===== config.mk =====
export PLATFORM = asap7
export DESIGN_NAME = rx_cc_rd_ctrl
export DESIGN_NICKNAME = d
export VERILOG_FILES = /design/src/rtl/rx_cc_pkg.sv /design/src/rtl/rx_cc_sym_cnt.sv /design/src/rtl/rx_cc_rd_ctrl.sv
export SDC_FILE = /design/constraint.sdc
export NUM_CORES = 1
export LEC_CHECK = 0
export ABC_AREA = 1
export BUFFER_PORTS_ARGS = -buffer_cell BUFx3_ASAP7_75t_R
export CAP_MARGIN = 10
export CORE_MARGIN = 1.2
export CORE_UTILIZATION = 55
export CORNER = BC
export CTS_BUF_LIST = BUFx2_ASAP7_75t_R
export DETAILED_ROUTE_END_ITERATION = 16
export PLACE_DENSITY = 0.94
export SLEW_MARGIN = 20
export SYNTH_ARGS = -nofsm -noshare
export SYNTH_HDL_FRONTEND = slang
export SYNTH_HIERARCHICAL = 1
export SYNTH_MINIMUM_KEEP_SIZE = 0
export SYNTH_SLANG_ARGS = --single-unit

===== constraint.sdc =====
# times in ps, capacitances in fF
create_clock -name i_core_clk -period 280 [get_ports i_core_clk]
set_input_delay 56 -clock i_core_clk [delete_from_list [all_inputs] [get_ports i_core_clk]]
set_output_delay 56 -clock i_core_clk [all_outputs]
set_load 5 [all_outputs]

===== src/rtl/rx_cc_pkg.sv =====
// Shared types and constants for the RX clock-compensation read side.
// FIFO word layout: SOF mark above a 32-bit data word.
package rx_cc_pkg;
  typedef enum logic [1:0] {IDLE, FILL, STREAM} state_e;

  localparam int SOF_BIT  = 32;
  localparam int DATA_W   = 32;
  localparam int RS_N_DEF = 255;
  localparam int RS_K_DEF = 223;
endpackage


===== src/rtl/rx_cc_sym_cnt.sv =====
// RS block symbol counter with wrap, SOF resync-load and data/check decode.
// Index and tags are combinational on the current head word; the count updates on pop.
module rx_cc_sym_cnt
  import rx_cc_pkg::*;
#(
  parameter int RS_N     = RS_N_DEF,
  parameter int RS_K     = RS_K_DEF,
  parameter int RS_CNT_W = 10
) (
  input  logic                clk_i,
  input  logic                rst_i,
  input  logic                pop_i,
  input  logic                sof_i,
  output logic [RS_CNT_W-1:0] idx_o,
  output logic                data_sym_o,
  output logic                check_sym_o,
  output logic                resync_o,
  output logic                blk_end_o
);
  localparam logic [RS_CNT_W-1:0] LAST_IDX = RS_CNT_W'(RS_N - 1);
  localparam logic [RS_CNT_W-1:0] K_LIM    = RS_CNT_W'(RS_K);

  logic [RS_CNT_W-1:0] cnt_q, cnt_d;

  always_comb begin
    // An SOF seen mid-block restarts the block on this very word.
    idx_o       = (sof_i && (cnt_q != '0)) ? '0 : cnt_q;
    resync_o    = pop_i && sof_i && (cnt_q != '0);
    blk_end_o   = pop_i && (idx_o == LAST_IDX);
    data_sym_o  = (idx_o < K_LIM);
    check_sym_o = ~data_sym_o;
    cnt_d       = cnt_q;
    if (pop_i) begin
      cnt_d = blk_end_o ? '0 : idx_o + RS_CNT_W'(1);
    end
  end

  always_ff @(posedge clk_i) begin
    if (rst_i) begin
      cnt_q <= '0;
    end else begin
      cnt_q <= cnt_d;
    end
  end
endmodule


===== src/rtl/rx_cc_rd_ctrl.sv =====
// Read sequencer for the RX CC FIFO: waits for half-full, then drains whole RS blocks.
// Pop is combinational on !empty; tagged output word is registered one cycle after the pop.
module rx_cc_rd_ctrl
  import rx_cc_pkg::*;
#(
  parameter int ADD_WIDTH = 4,
  parameter int RS_N      = RS_N_DEF,
  parameter int RS_K      = RS_K_DEF,
  parameter int RS_CNT_W  = 10
) (
  input  logic                 i_core_clk,
  input  logic                 i_core_rst,
  input  logic                 i_r_enable,
  input  logic [ADD_WIDTH-1:0] i_r_half_thres,
  input  logic [32:0]          i_c_fifo_rdata,
  input  logic                 i_c_fifo_empty,
  input  logic [ADD_WIDTH:0]   i_c_fifo_level,
  output logic                 o_c_fifo_rd_en,
  output logic [31:0]          o_c_data,
  output logic                 o_c_data_valid,
  output logic                 o_c_sof,
  output logic                 o_c_rs_data_symbol,
  output logic                 o_c_rs_check_symbol,
  output logic                 o_c_underflow,
  output logic [7:0]           o_c_resync_cnt
);
  state_e                state_q, state_d;
  logic [ADD_WIDTH-1:0]  thr;
  logic                  ready;
  logic                  pop;
  logic [RS_CNT_W-1:0]   idx;
  logic                  data_sym, check_sym, resync, blk_end;

  logic [DATA_W-1:0]     data_q;
  logic                  vld_q, sof_q, dsym_q, csym_q, unf_q;
  logic [7:0]            rcnt_q;

  assign thr   = (i_r_half_thres == '0) ? ADD_WIDTH'(1) : i_r_half_thres;
  assign ready = (i_c_fifo_level >= {1'b0, thr});

  rx_cc_sym_cnt #(
    .RS_N     (RS_N),
    .RS_K     (RS_K),
    .RS_CNT_W (RS_CNT_W)
  ) u_sym_cnt (
    .clk_i       (i_core_clk),
    .rst_i       (i_core_rst),
    .pop_i       (pop),
    .sof_i       (i_c_fifo_rdata[SOF_BIT]),
    .idx_o       (idx),
    .data_sym_o  (data_sym),
    .check_sym_o (check_sym),
    .resync_o    (resync),
    .blk_end_o   (blk_end)
  );

  always_ff @(posedge i_core_clk) begin
    if (i_core_rst) begin
      state_q <= IDLE;
    end else begin
      state_q <= state_d;
    end
  end

  always_comb begin
    state_d = state_q;
    case (state_q)
      IDLE:    if (i_r_enable) state_d = FILL;
      FILL: begin
        if (!i_r_enable) state_d = IDLE;
        else if (ready)  state_d = STREAM;
      end
      STREAM: begin
        // Enable is only honoured at a block boundary.
        if (blk_end) begin
          if (i_r_enable && ready) state_d = STREAM;
          else if (i_r_enable)     state_d = FILL;
          else                     state_d = IDLE;
        end
      end
      default: state_d = IDLE;
    endcase
  end

  always_comb begin
    pop = (state_q == STREAM) && !i_c_fifo_empty && !i_core_rst;
  end

  always_ff @(posedge i_core_clk) begin
    if (i_core_rst) begin
      data_q <= '0;
      vld_q  <= 1'b0;
      sof_q  <= 1'b0;
      dsym_q <= 1'b0;
      csym_q <= 1'b0;
      unf_q  <= 1'b0;
      rcnt_q <= '0;
    end else begin
      vld_q  <= pop;
      sof_q  <= pop && (idx == '0) && i_c_fifo_rdata[SOF_BIT];
      dsym_q <= pop && data_sym;
      csym_q <= pop && check_sym;
      if (pop) data_q <= i_c_fifo_rdata[DATA_W-1:0];
      if ((state_q == STREAM) && i_c_fifo_empty) unf_q <= 1'b1;
      if (resync && (rcnt_q != 8'hFF)) rcnt_q <= rcnt_q + 8'd1;
    end
  end

  assign o_c_fifo_rd_en      = pop;
  assign o_c_data            = data_q;
  assign o_c_data_valid      = vld_q;
  assign o_c_sof             = sof_q;
  assign o_c_rs_data_symbol  = dsym_q;
  assign o_c_rs_check_symbol = csym_q;
  assign o_c_underflow       = unf_q;
  assign o_c_resync_cnt      = rcnt_q;
endmodule


== Word level (Yosys, flattened, before mapping) ==
Index checks and enable logic that the tools add are counted.

* $add $sub $neg: 2
* Magnitude comparators: 2
* Eq/ne operators: 7
* Muxes and demuxes: 10
* Bitwise logic cells: 1
* Reductions and logical operators: 20

{| class="wikitable"
|+ Operators with widths
! operator !! count
|-
| two-way mux 10 bit || 2
|-
| logical AND 1 bit || 13
|-
| adder 10 x 1 -> 10 bit (second input constant) || 1
|-
| equality test 10 x 8 -> 1 bit (second input constant) || 1
|-
| zero test 10 bit || 1
|-
| less-than comparator 10 x 8 -> 1 bit (second input constant) || 1
|-
| two-way mux 2 bit || 5
|-
| nonzero test 10 bit || 1
|-
| adder 8 x 1 -> 8 bit (second input constant) || 1
|-
| inequality test 8 bit (second input constant) || 1
|-
| case mux 2 bit (3 select lines) || 1
|-
| greater-or-equal comparator 5 x 4 -> 1 bit || 1
|-
| zero test 4 bit || 1
|-
| two-way mux 4 bit || 1
|-
| inequality test 2 bit (second input constant) || 2
|-
| inequality test 3 bit (second input constant) || 1
|-
| AND reduction 3 bit || 1
|-
| equality test 2 x 1 -> 1 bit (second input constant) || 1
|-
| equality test 2 bit (second input constant) || 1
|-
| zero test 1 bit || 2
|-
| zero test 2 bit || 1
|-
| two-way mux 1 bit || 1
|-
| NOT 1 bit || 1
|}

* Bits in registers: 57
* Input bits: 46
* Output and inout bits: 46
* Logic and storage cells: 51

== Logic depth before layout (Yosys ltp) ==
Gate-level depths: netlist (run 1).

* Depth after elaboration: 7
* Mapped depth: 14
* Gate-level depth less buffers: 13

== Cells and area by module ==
Netlist (run 1), hierarchy kept.

{| class="wikitable"
|+ By module, submodules not included
! module !! times used !! cells each !! area each (um^2) !! sequential area each (um^2)
|-
| rx_cc_rd_ctrl || 1 || 261 || 32.499 || 13.705
|-
| rx_cc_sym_cnt || 1 || 115 || 13.341 || 2.916
|}

== Least setup slack after synthesis (run 1) ==
No wires, ideal clock.

* Kind: in2reg
* Start point: input i_core_rst
* End point: register rcnt_q[0], in the netlist o_c_resync_cnt[0]
* Setup time: 15.4 ps
* Arrival: 250.7 ps
* Data required time: 264.6 ps
* Slack: 13.9 ps
* Stages on the path: 10
* Path buffers: 2
* Cells stage by stage: BUFx3 INVx1 AND3x1 BUFx6f INVx2 NOR2x1 INVx2 AOI21x1 OAI21x1 NOR2x2

* Longest elaborated chain between the ends: 5

{| class="wikitable"
|+ RTL lines
! what !! RTL line !! source
|-
| from (decl) || rx_cc_rd_ctrl.sv:12 || <nowiki>input logic i_core_rst,</nowiki>
|-
| zero test 1 bit || rx_cc_rd_ctrl.sv:86 || <nowiki>pop = (state_q == STREAM) && !i_c_fifo_empty && !i_core_rst;</nowiki>
|-
| logical AND 1 bit || rx_cc_rd_ctrl.sv:86 ||
|-
| net o_c_fifo_rd_en || rx_cc_rd_ctrl.sv:18 || <nowiki>output logic o_c_fifo_rd_en,</nowiki>
|-
| logical AND 1 bit (2 in a row) || rx_cc_sym_cnt.sv:28 || <nowiki>resync_o = pop_i && sof_i && (cnt_q != '0);</nowiki>
|-
| net resync || rx_cc_rd_ctrl.sv:32 || <nowiki>logic data_sym, check_sym, resync, blk_end;</nowiki>
|-
| logical AND 1 bit || rx_cc_rd_ctrl.sv:105 || <nowiki>if (resync && (rcnt_q != 8'hFF)) rcnt_q <= rcnt_q + 8'd1;</nowiki>
|-
| to (signal assigned) || rx_cc_rd_ctrl.sv:105 ||
|-
| to (decl) || rx_cc_rd_ctrl.sv:36 || <nowiki>logic [7:0] rcnt_q;</nowiki>
|}

The timed path passes the listed nets, and every way through them passes these cells.
A chain may end at the register's enable or synchronous reset.

== Worst setup path in the final report (run 1) ==
* Start point: register state_q[1]
* End point: output o_c_fifo_rd_en

* Longest elaborated chain between the ends: 3

{| class="wikitable"
|+ RTL lines
! what !! RTL line !! source
|-
| from (decl) || rx_cc_rd_ctrl.sv:27 || <nowiki>state_e state_q, state_d;</nowiki>
|-
| from (signal assigned) || rx_cc_rd_ctrl.sv:61 || <nowiki>state_q <= state_d;</nowiki>
|-
| equality test 2 bit || rx_cc_rd_ctrl.sv:86 ||
|-
| logical AND 1 bit (2 in a row) || rx_cc_rd_ctrl.sv:86 ||
|-
| to (decl) || rx_cc_rd_ctrl.sv:18 ||
|}

No other way between the ends.

==> results of run 1 <==
kinds of logic (layout without fill, tap and decap cells):
group	count (synthesis)	in the layout	share of synthesized area
AOI/OAI and AO/OA	109	109	0.256
and+or+nand+nor	107	107	0.233
buffers and inverters	91	188	0.106
DFF	57	57	0.363
xor gates and xnor gates	12	12	0.0420
power by group through the flow:
stage	Clock, mW	Combinational (mW)	Sequential [mW]
finish	0.186	0.107	0.324
global route	0.197	0.111	0.325
detailed placement	0	0.107	0.337
global placement	0	0.105	0.337
CTS	0.187	0.107	0.324
floorplan	0	0.0709	0.336
flip-flops by register name (all words and copies together), names as in the netlist:
name / count
o_c_data: 32
u_sym_cnt/cnt_q: 10
o_c_resync_cnt: 8
state_q: 2
o_c_data_valid: 1
o_c_rs_check_symbol: 1
o_c_rs_data_symbol: 1
o_c_sof: 1
o_c_underflow: 1
Yosys cell counts:
cell type	instances
AND2x2	13
AND2x4	2
AND3x1	8
AND4x2	1
AND5x1	1
AO21x1	5
AOI211x1	1
AOI21x1	24
AOI22x1	1
BUFx2	7
BUFx3	5
BUFx6f	3
DFFHQNx1	57
INVx1	68
INVx2	7
INVx3	1
NAND2x1	38
NAND2x2	3
NAND3x1	3
NAND3x2	1
NOR2x1	24
NOR2x2	8
NOR3x1	1
OA21x2	64
OA22x2	1
OAI21x1	13
OR2x2	2
OR4x1	2
XNOR2x2	2
XOR2x2	10
worst max-delay path: cells and delay by family, from the launching register on:
| kind | cells | cell delay, ps |
|---|---|---|
| simple gates | 2 | 54 |
| buf+inv | 3 | 62 |
| flops | 1 | 45 |
stage by stage:
| stage | cells | power [mW] | hold WS, ps | setup WS, ps |
|---|---|---|---|---|
| floorplan | 376 | 0.407 | 46.2 | 13.9 |
| CTS | 539 | 0.618 | 20.2 | 15.0 |
| global route | 539 | 0.633 | 17.6 | 6.56 |
| finish | 539 | 0.617 | 20.6 | 14.4 |
| detailed placement | 523 | 0.444 | 48.9 | 27.2 |
| global placement | 523 | 0.442 | 48.5 | 30.6 |
final timing paths:
check	start	to
setup / recovery	state_q[1]	o_c_fifo_rd_en
hold / removal	i_c_fifo_rdata[7]	o_c_data[7]
setup reg to reg	state_q[1]	o_c_resync_cnt[5]
hold reg to reg	o_c_resync_cnt[4]	o_c_resync_cnt[4]
area by class of cell:
class | count | area, um2 | area share
Clock inverter | 7 | 0.554 | 0.00990
Sequential cell | 57 | 16.6 | 0.297
Tap cell | 66 | 1.92 | 0.0344
Timing Repair Buffer | 96 | 8.40 | 0.150
Clock buffer | 9 | 0.656 | 0.0117
Multi-Input combinational cell | 228 | 24.4 | 0.435
Inverter | 76 | 3.46 | 0.0617
layer usage:
layer	track usage	wire (um)
M2	0.187	340
M3	0.153	406
M4	0.0271	81
M5	0.0402	57
M6	0	0
M7	0	0
==> results_dict.tcl, run 1 <==
set metrics [dict create \
    grt_pass1_vias 3256 \
    fill_cells 423 \
    ir_worst_vdd_mv 3.12 \
    final_nets 514 \
    final_common_cell "BUFx3" \
    slew_violations 0 \
    min_period_ps 266 \
    clkPwrFrac 0.302 \
    cts_max_level 3 \
    slew_headroom 0.706 \
    cts-resized-gates 0 \
    cts_tree "done" \
    core-area_um2 80.8 \
    fmax_mhz 3760 \
    clk_latency_ps 46 \
    track_usage 0.0827 \
    worstPathRequired_ps 224 \
    rsz0062_at_grt "no" \
    drcViolationCount 0 \
    drt-wirelength-per-cell_um 1.64 \
    cap_violations 0 \
    cts_hold_buffers 0 \
    std_cell_rows 33 \
    path_class "register to primary output" \
    grt_pass1_wl_um 1450 \
    ant_nets 0 \
    drtIter0Drc 75 \
    reg2reg_slack_ps 30 \
    synthesis.area_um2 45.8 \
    synth.area.top_cells "DFFHQNx1 (36%), OA21x2 (14%), NAND2x1 (7.3%), INVx1 (6.5%), AOI21x1 (6.1%)" \
    area_growth_pct 22.1 \
    viasPerCell 6.14 \
    root_buffer "BUFx2" \
    cp_cell_sequence "INVx1, AND2x2, AND3x1, BUFx3, BUFx3" \
    io_buffers 91 \
    wirelength_um 885 \
    p_comb_frac 0.173 \
    die_width_um 11.5 \
    hold_viol 0 \
    clkSinkCount 57 \
    die_h_um 11.5 \
    leakagePower_nw 39.1 \
    sequentialPowerShare 0.525 \
    drive_gt1_frac 0.480 \
    num_vias 3312 \
    worstMarginPinSlew_ps 94.0 \
    crit_top_cell "BUFx3" \
    dieArea_um2 133 \
    rr_worst_depth 9 \
    cp-start-kind "register" \
    outcome "finished, final reports clean" \
    synth_top_area_share 0.363 \
    slowest_stage "DFFHQNx1" \
    top_level_ports 92 \
    dpl_cell_area_um2 54.8 \
    final_cell_area_um2 56.0 \
    sw_frac_of_total 0.305 \
    final_util 0.693 \
    synth_cell_types 30 \
    fin_skew_ps 3.88 \
    synth-seq-cells 57 \
    tns_ps 0 \
    syn_nets 422 \
    num_antenna_cells 0 \
    cts_setup_buffers 0 \
    arrival_ps 210 \
    clkSlewWorstSetupHoldPaths_ps 27 \
    power_density_nw_per_um2 11000 \
    hold_class "primary input to register" \
    p_sw_mw 0.188 \
    cpPeakStageDelay_ps 45 \
    synth_top_cell_by_area "DFFHQNx1" \
    period_share 0.949 \
    syn_area_per_cell_um2 0.122 \
    hold_path_depth 2 \
    gr-total-overflow 0 \
    path_max_fanout 8 \
    gp_congestion 0.547 \
    hpwl_um 707 \
    clock_path_buffers 2 \
    ys_warn_count 33 \
    p_int_mw 0.428 \
    grt_start_max_net_pins 40 \
    cp-end-kind "primary output" \
    setup_viol 0 \
    initial_core_util 0.567 \
    numCtsBuffers 9 \
    final_cell_mix "BUFx3 (96), INVx1 (68), OA21x2 (64)" \
    drt-pass1-iter-count 3 \
    synthCells 376 \
    synth_seq_area_share 0.363 \
]
No activity file was read; power rests on OpenSTA's default activity.
==> run 2: changes to the inputs <==
--- a/config.mk
+++ b/config.mk
@@ -14,6 +14,7 @@
 export CTS_BUF_LIST = BUFx2_ASAP7_75t_R
 export DETAILED_ROUTE_END_ITERATION = 16
 export PLACE_DENSITY = 0.94
+export SETUP_SLACK_MARGIN = 15.0
 export SLEW_MARGIN = 20
 export SYNTH_ARGS = -nofsm -noshare
 export SYNTH_HDL_FRONTEND = slang
==> results_dict.tcl, run 2 (synthesis results as in run 1) <==
set metrics [dict create \
    track_usage 0.0850 \
    root_buffer "BUFx2" \
    worstPathRequired_ps 224 \
    std_cell_rows 33 \
    setup_viol 0 \
    slew_violations 0 \
    top_usage_layer "M2" \
    largest_reg_flops 32 \
    grt_start_max_net_pins 40 \
    hold_path_depth 2 \
    worstMarginPinSlew_ps 82.3 \
    cts_tree "done" \
    grt_pass1_vias 3294 \
    grt_util_m4 0.0235 \
    p_total_mw 0.601 \
    final_util 0.691 \
    cts-resized-gates 0 \
    cp.buffers_inverters 2 \
    tns_ps 0 \
    cap_violations 0 \
    rr_worst_depth 9 \
    path_max_fanout 10 \
    ant_nets 0 \
    fin_skew_ps 3.86 \
    period_share 0.906 \
    hold_viol 0 \
    wl_m2_um 328 \
    slowest_stage "DFFHQNx1" \
    leakagePower_nw 39.0 \
    r2r-start "state_q[1]" \
    core-area_um2 80.8 \
    wirelength_um 893 \
    cp-start-kind "register" \
    die_width_um 11.5 \
    cts_setup_buffers 0 \
    die_h_um 11.5 \
    num_antenna_cells 0 \
    m3_wirelength_um 424 \
    grt_util_m2 0.177 \
    clkSlewWorstSetupHoldPaths_ps 24 \
    area_growth_pct 21.8 \
    cts_hold_buffers 0 \
    slew_headroom 0.743 \
    fmax_mhz 3940 \
    cp-end-kind "primary output" \
    cpPeakStageDelay_ps 46 \
    clkSinkCount 57 \
    drt-wirelength-per-cell_um 1.66 \
    reg2reg_to "o_c_resync_cnt[5]" \
    hpwl_um 715 \
    final_nets 514 \
    m4RoutedLength_um 67 \
    path_class "register to primary output" \
    cp_top_family "simple AND/OR/NAND/NOR gates" \
    io_buffers 91 \
    dieArea_um2 133 \
    min_period_ps 254 \
    cp_cell_sequence "INVx1, AND2x2, AND3x2, BUFx3" \
    gp_congestion 0.544 \
    final_common_cell "BUFx3" \
    ir_worst_vdd_mv 3.49 \
    drcViolationCount 0 \
    final_cell_mix "BUFx3 (96), INVx1 (68), OA21x2 (64)" \
    rsz0062_at_grt "no" \
    outcome "finished, final reports clean" \
    min_from "i_c_fifo_rdata[4]" \
    drt-pass1-iter-count 3 \
    hold_class "primary input to register" \
    num_vias 3319 \
    use_m3 0.165 \
    gr-total-overflow 0 \
    clock_path_buffers 2 \
    clk_latency_ps 44 \
    grt_pass1_wl_um 1490 \
    cts_max_level 3 \
    initial_core_util 0.567 \
    drive_gt1_frac 0.481 \
    drtIter0Drc 112 \
    viasPerCell 6.17 \
    reg2reg_slack_ps 34 \
    power_density_nw_per_um2 10800 \
    numCtsBuffers 9 \
    holdPathEnd "o_c_data[4]" \
    arrival_ps 198 \
    top_level_ports 92 \
]
run 2: cell count changes in the layout (fill, tap and decap cells not counted), sizes merged:
cell,delta
INV,-2
BUF,+1
run 2: how the worst max path moves through the flow:
stage | slack [ps] | start | cells after the start | end
after floorplan | 22 | i_core_rst | 10 | o_c_resync_cnt[0]
after global placement | 30 | i_c_fifo_rdata[32] | 13 | state_q[1]
after detailed placement | 27 | i_c_fifo_rdata[32] | 13 | state_q[1]
after CTS | 26 | state_q[1] | 4 | o_c_fifo_rd_en
after global routing | 18 | state_q[1] | 4 | o_c_fifo_rd_en
final | 26 | state_q[1] | 4 | o_c_fifo_rd_en
run 2: metrics by stage:
| step | setup WS (ps) | hold WS, ps | cells | instance area, um2 |
|---|---|---|---|---|
| 6_report | 26.2 | 22.8 | 538 | 55.8 |
| 5_1_grt | 18.3 | 19.9 | 538 | 55.8 |
| 4_1_cts | 26.2 | 22.2 | 538 | 55.8 |
| 3_5_place_dp | 27.4 | 48.7 | 523 | 54.8 |
| 3_3_place_gp | 30.5 | 47.8 | 523 | 54.8 |
| 2_1_floorplan | 21.8 | 46.2 | 376 | 45.9 |
run 2: worst reg2reg max path, stage by stage (launching register included):
cell and delay, ps:
DFFHQNx1 46, INVx1 19, AND2x2 23, AND3x2 40, INVx2 12, NOR2x1 13, INVx2 18, AOI21x1 39
NAND2x1 14, AOI21x1 9
run 2: cell type report:
type / count / area, um2
clock buffers: 10 / 0.729
flip-flops and latches: 57 / 16.6
repair buffers: 96 / 8.40
well taps: 66 / 1.92
clock inverters: 5 / 0.321
fillers: 424 / 25.0
inverters: 76 / 3.46
multi-input cells: 228 / 24.4
run 2: power by group:
group	switching, mW	internal, mW
registers	0.00390	0.320
logic	0.0546	0.0519
clock network	0.117	0.0538
total	0.175	0.426
run 2: layer usage:
layer | up-vias | share of wire
M1 | 1356 | -
M4 | 73 | 0.075
M6 | 0 | 0
M3 | 171 | 0.47
M5 | 2 | 0.081
M7 | - | 0
M2 | 1717 | 0.37
==> run 3: changes to the inputs <==
--- a/config.mk
+++ b/config.mk
@@ -5,11 +5,10 @@
 export SDC_FILE = /design/constraint.sdc
 export NUM_CORES = 1
 export LEC_CHECK = 0
-export ABC_AREA = 1
 export BUFFER_PORTS_ARGS = -buffer_cell BUFx3_ASAP7_75t_R
 export CAP_MARGIN = 10
 export CORE_MARGIN = 1.2
-export CORE_UTILIZATION = 55
+export CORE_UTILIZATION = 54
 export CORNER = BC
 export CTS_BUF_LIST = BUFx2_ASAP7_75t_R
 export DETAILED_ROUTE_END_ITERATION = 16
==> results_dict.tcl, run 3 <==
set metrics [dict create \
    path_class "register to primary output" \
    reg2reg_slack_ps 48 \
    drive_gt1_frac 0.434 \
    initial_core_util 0.562 \
    dieArea_um2 122 \
    synth_seq_area_share 0.412 \
    clkSlewWorstSetupHoldPaths_ps 24 \
    final_cell_mix "BUFx3 (94), INVx1 (65), DFFHQNx1 (57)" \
    sw_frac_of_total 0.291 \
    synthCells 322 \
    place_ws_ps 45.5 \
    min_from "i_core_rst" \
    grt_start_max_net_pins 66 \
    reg2reg_to "state_q[0]" \
    top_level_ports 92 \
    drtIter0Drc 78 \
    post-synth-top-count-cell "INVx1" \
    wirelength_um 803 \
    grt_pass1_wl_um 1280 \
    final_nets 456 \
    drt-wirelength-per-cell_um 1.68 \
    setup_viol 0 \
    cts_hold_buffers 0 \
    area_growth_pct 24.6 \
    p_comb_frac 0.160 \
    largest_reg_flops 32 \
    hold_path_depth 2 \
    cap_violations 0 \
    cp-start-kind "register" \
    clkPwrFrac 0.292 \
    cts_setup_buffers 0 \
    final_util 0.700 \
    fmax_mhz 4020 \
    worst_slack_ps 31.0 \
    slowest_stage "DFFHQNx1" \
    track_usage 0.0808 \
    ir_worst_vdd_mv 2.93 \
    synth.area.top_cells "DFFHQNx1 (41%), OA211x2 (10%), NAND2x1 (7.4%), INVx1 (7.1%), NOR2x1 (4.3%)" \
    instances_no_fill 477 \
    drcViolationCount 0 \
    rr_worst_depth 10 \
    die_width_um 11.0 \
    die_h_um 11.0 \
    ant_nets 0 \
    cpPeakStageDelay_ps 50 \
    viasPerCell 6.36 \
    clk_latency_ps 45 \
    num_antenna_cells 0 \
    synth_cell_types 37 \
    cp-end-kind "primary output" \
    p_int_mw 0.424 \
    async_reset_ff_frac 0 \
    syn_area_per_cell_um2 0.125 \
    worstMarginPinSlew_ps 157 \
    synth_top_area_share 0.412 \
    slew_violations 0 \
    synthesis.area_um2 40.4 \
    min_period_ps 249 \
    crit_top_cell "BUFx3" \
    outcome "finished, final reports clean" \
    cp_top_family "simple AND/OR/NAND/NOR gates" \
    numCtsBuffers 9 \
    leakagePower_nw 33.0 \
    cts_max_level 3 \
    r2r-start "state_q[1]" \
    worstPathRequired_ps 224 \
    ys_warn_count 33 \
    clock_path_buffers 2 \
    cts-resized-gates 0 \
    drt-pass1-iter-count 4 \
    slew_headroom 0.509 \
    root_buffer "BUFx2" \
    dominantRegCellSynth "DFFHQNx1" \
    synth_top_cell_by_area "DFFHQNx1" \
    arrival_ps 193 \
    core-area_um2 71.9 \
    syn_nets 368 \
    power_density_nw_per_um2 11900 \
    hold_class "primary input to register" \
    cp.buffers_inverters 2 \
    fin_skew_ps 4.19 \
    holdPathEnd "o_c_resync_cnt[7]" \
    p_sw_mw 0.174 \
    cts_tree "done" \
    std_cell_rows 31 \
    hpwl_um 613 \
    dp_cells 461 \
    io_buffers 91 \
    num_vias 3034 \
    cp_cell_sequence "NAND2x1, OR2x2, NOR2x2, BUFx3, BUFx3" \
    grt_pass1_vias 2832 \
    gr-total-overflow 0 \
    hold_viol 0 \
    clkSinkCount 57 \
    ys_top_cells_by_count "INVx1 (66), DFFHQNx1 (57), OA211x2 (36)" \
    fill_cells 339 \
    period_share 0.889 \
    rsz0062_at_grt "no" \
    final_common_cell "BUFx3" \
    synth-seq-cells 57 \
    tns_ps 0 \
    sequentialPowerShare 0.548 \
    path_max_fanout 12 \
    gp_congestion 0.524 \
]
## run 3: layout make-up
type	instances	area, um2	area share
inverter	68	3.02	0.0600
tap	62	1.81	0.0359
multi-input combinational	180	19.5	0.388
timing repair buffer	94	8.22	0.163
clock buffer	9	0.656	0.0130
sequential	57	16.6	0.330
clock inverter	7	0.481	0.00956
## run 3: power groups by stage
stage | combinational, mW | sequential [mW] | clock, mW
after CTS | 0.0959 | 0.328 | 0.177
final | 0.0958 | 0.328 | 0.175
after global placement | 0.0945 | 0.341 | 0
after detailed placement | 0.0954 | 0.341 | 0
after global routing | 0.0996 | 0.329 | 0.187
after floorplan | 0.0607 | 0.340 | 0
## run 3: metal layers
metal,share of wire,wire length [um],vias up,GRT usage
M1,-,-,1245,-
M2,0.39,314,1533,0.182
M3,0.43,345,208,0.145
M4,0.12,97,48,0.0327
M5,0.057,46,0,0.0393
M6,0,0,0,0
M7,0,0,-,0
## run 3: worst max-delay path by stage
stage | startpoint | to | slack [ps] | cells past startpoint
after global placement | i_c_fifo_empty | o_c_resync_cnt[6] | 48 | 9
after floorplan | state_q[1] | o_c_resync_cnt[6] | 13 | 12
after CTS | state_q[0] | o_c_fifo_rd_en | 30 | 5
after global routing | state_q[0] | o_c_fifo_rd_en | 23 | 5
final | state_q[0] | o_c_fifo_rd_en | 31 | 5
after detailed placement | i_c_fifo_empty | o_c_resync_cnt[6] | 45 | 9
## run 3: cells by family (layout without fill, tap and decap cells)
kind of cell	Yosys count	after routing	synth area share
flops	57	57	0.412
simple gates	108	108	0.255
xor+xnor	10	10	0.0408
compound gates	62	62	0.183
buf+inv	85	178	0.110
## run 3: through the flow
stage	instance area, um2	hold WS [ps]	total power, mW
after floorplan	40.7	37.7	0.401
after global placement	49.2	39.0	0.435
after detailed placement	49.2	39.6	0.436
after CTS	50.3	24.2	0.601
after global routing	50.3	22.8	0.616
final	50.3	25.6	0.599
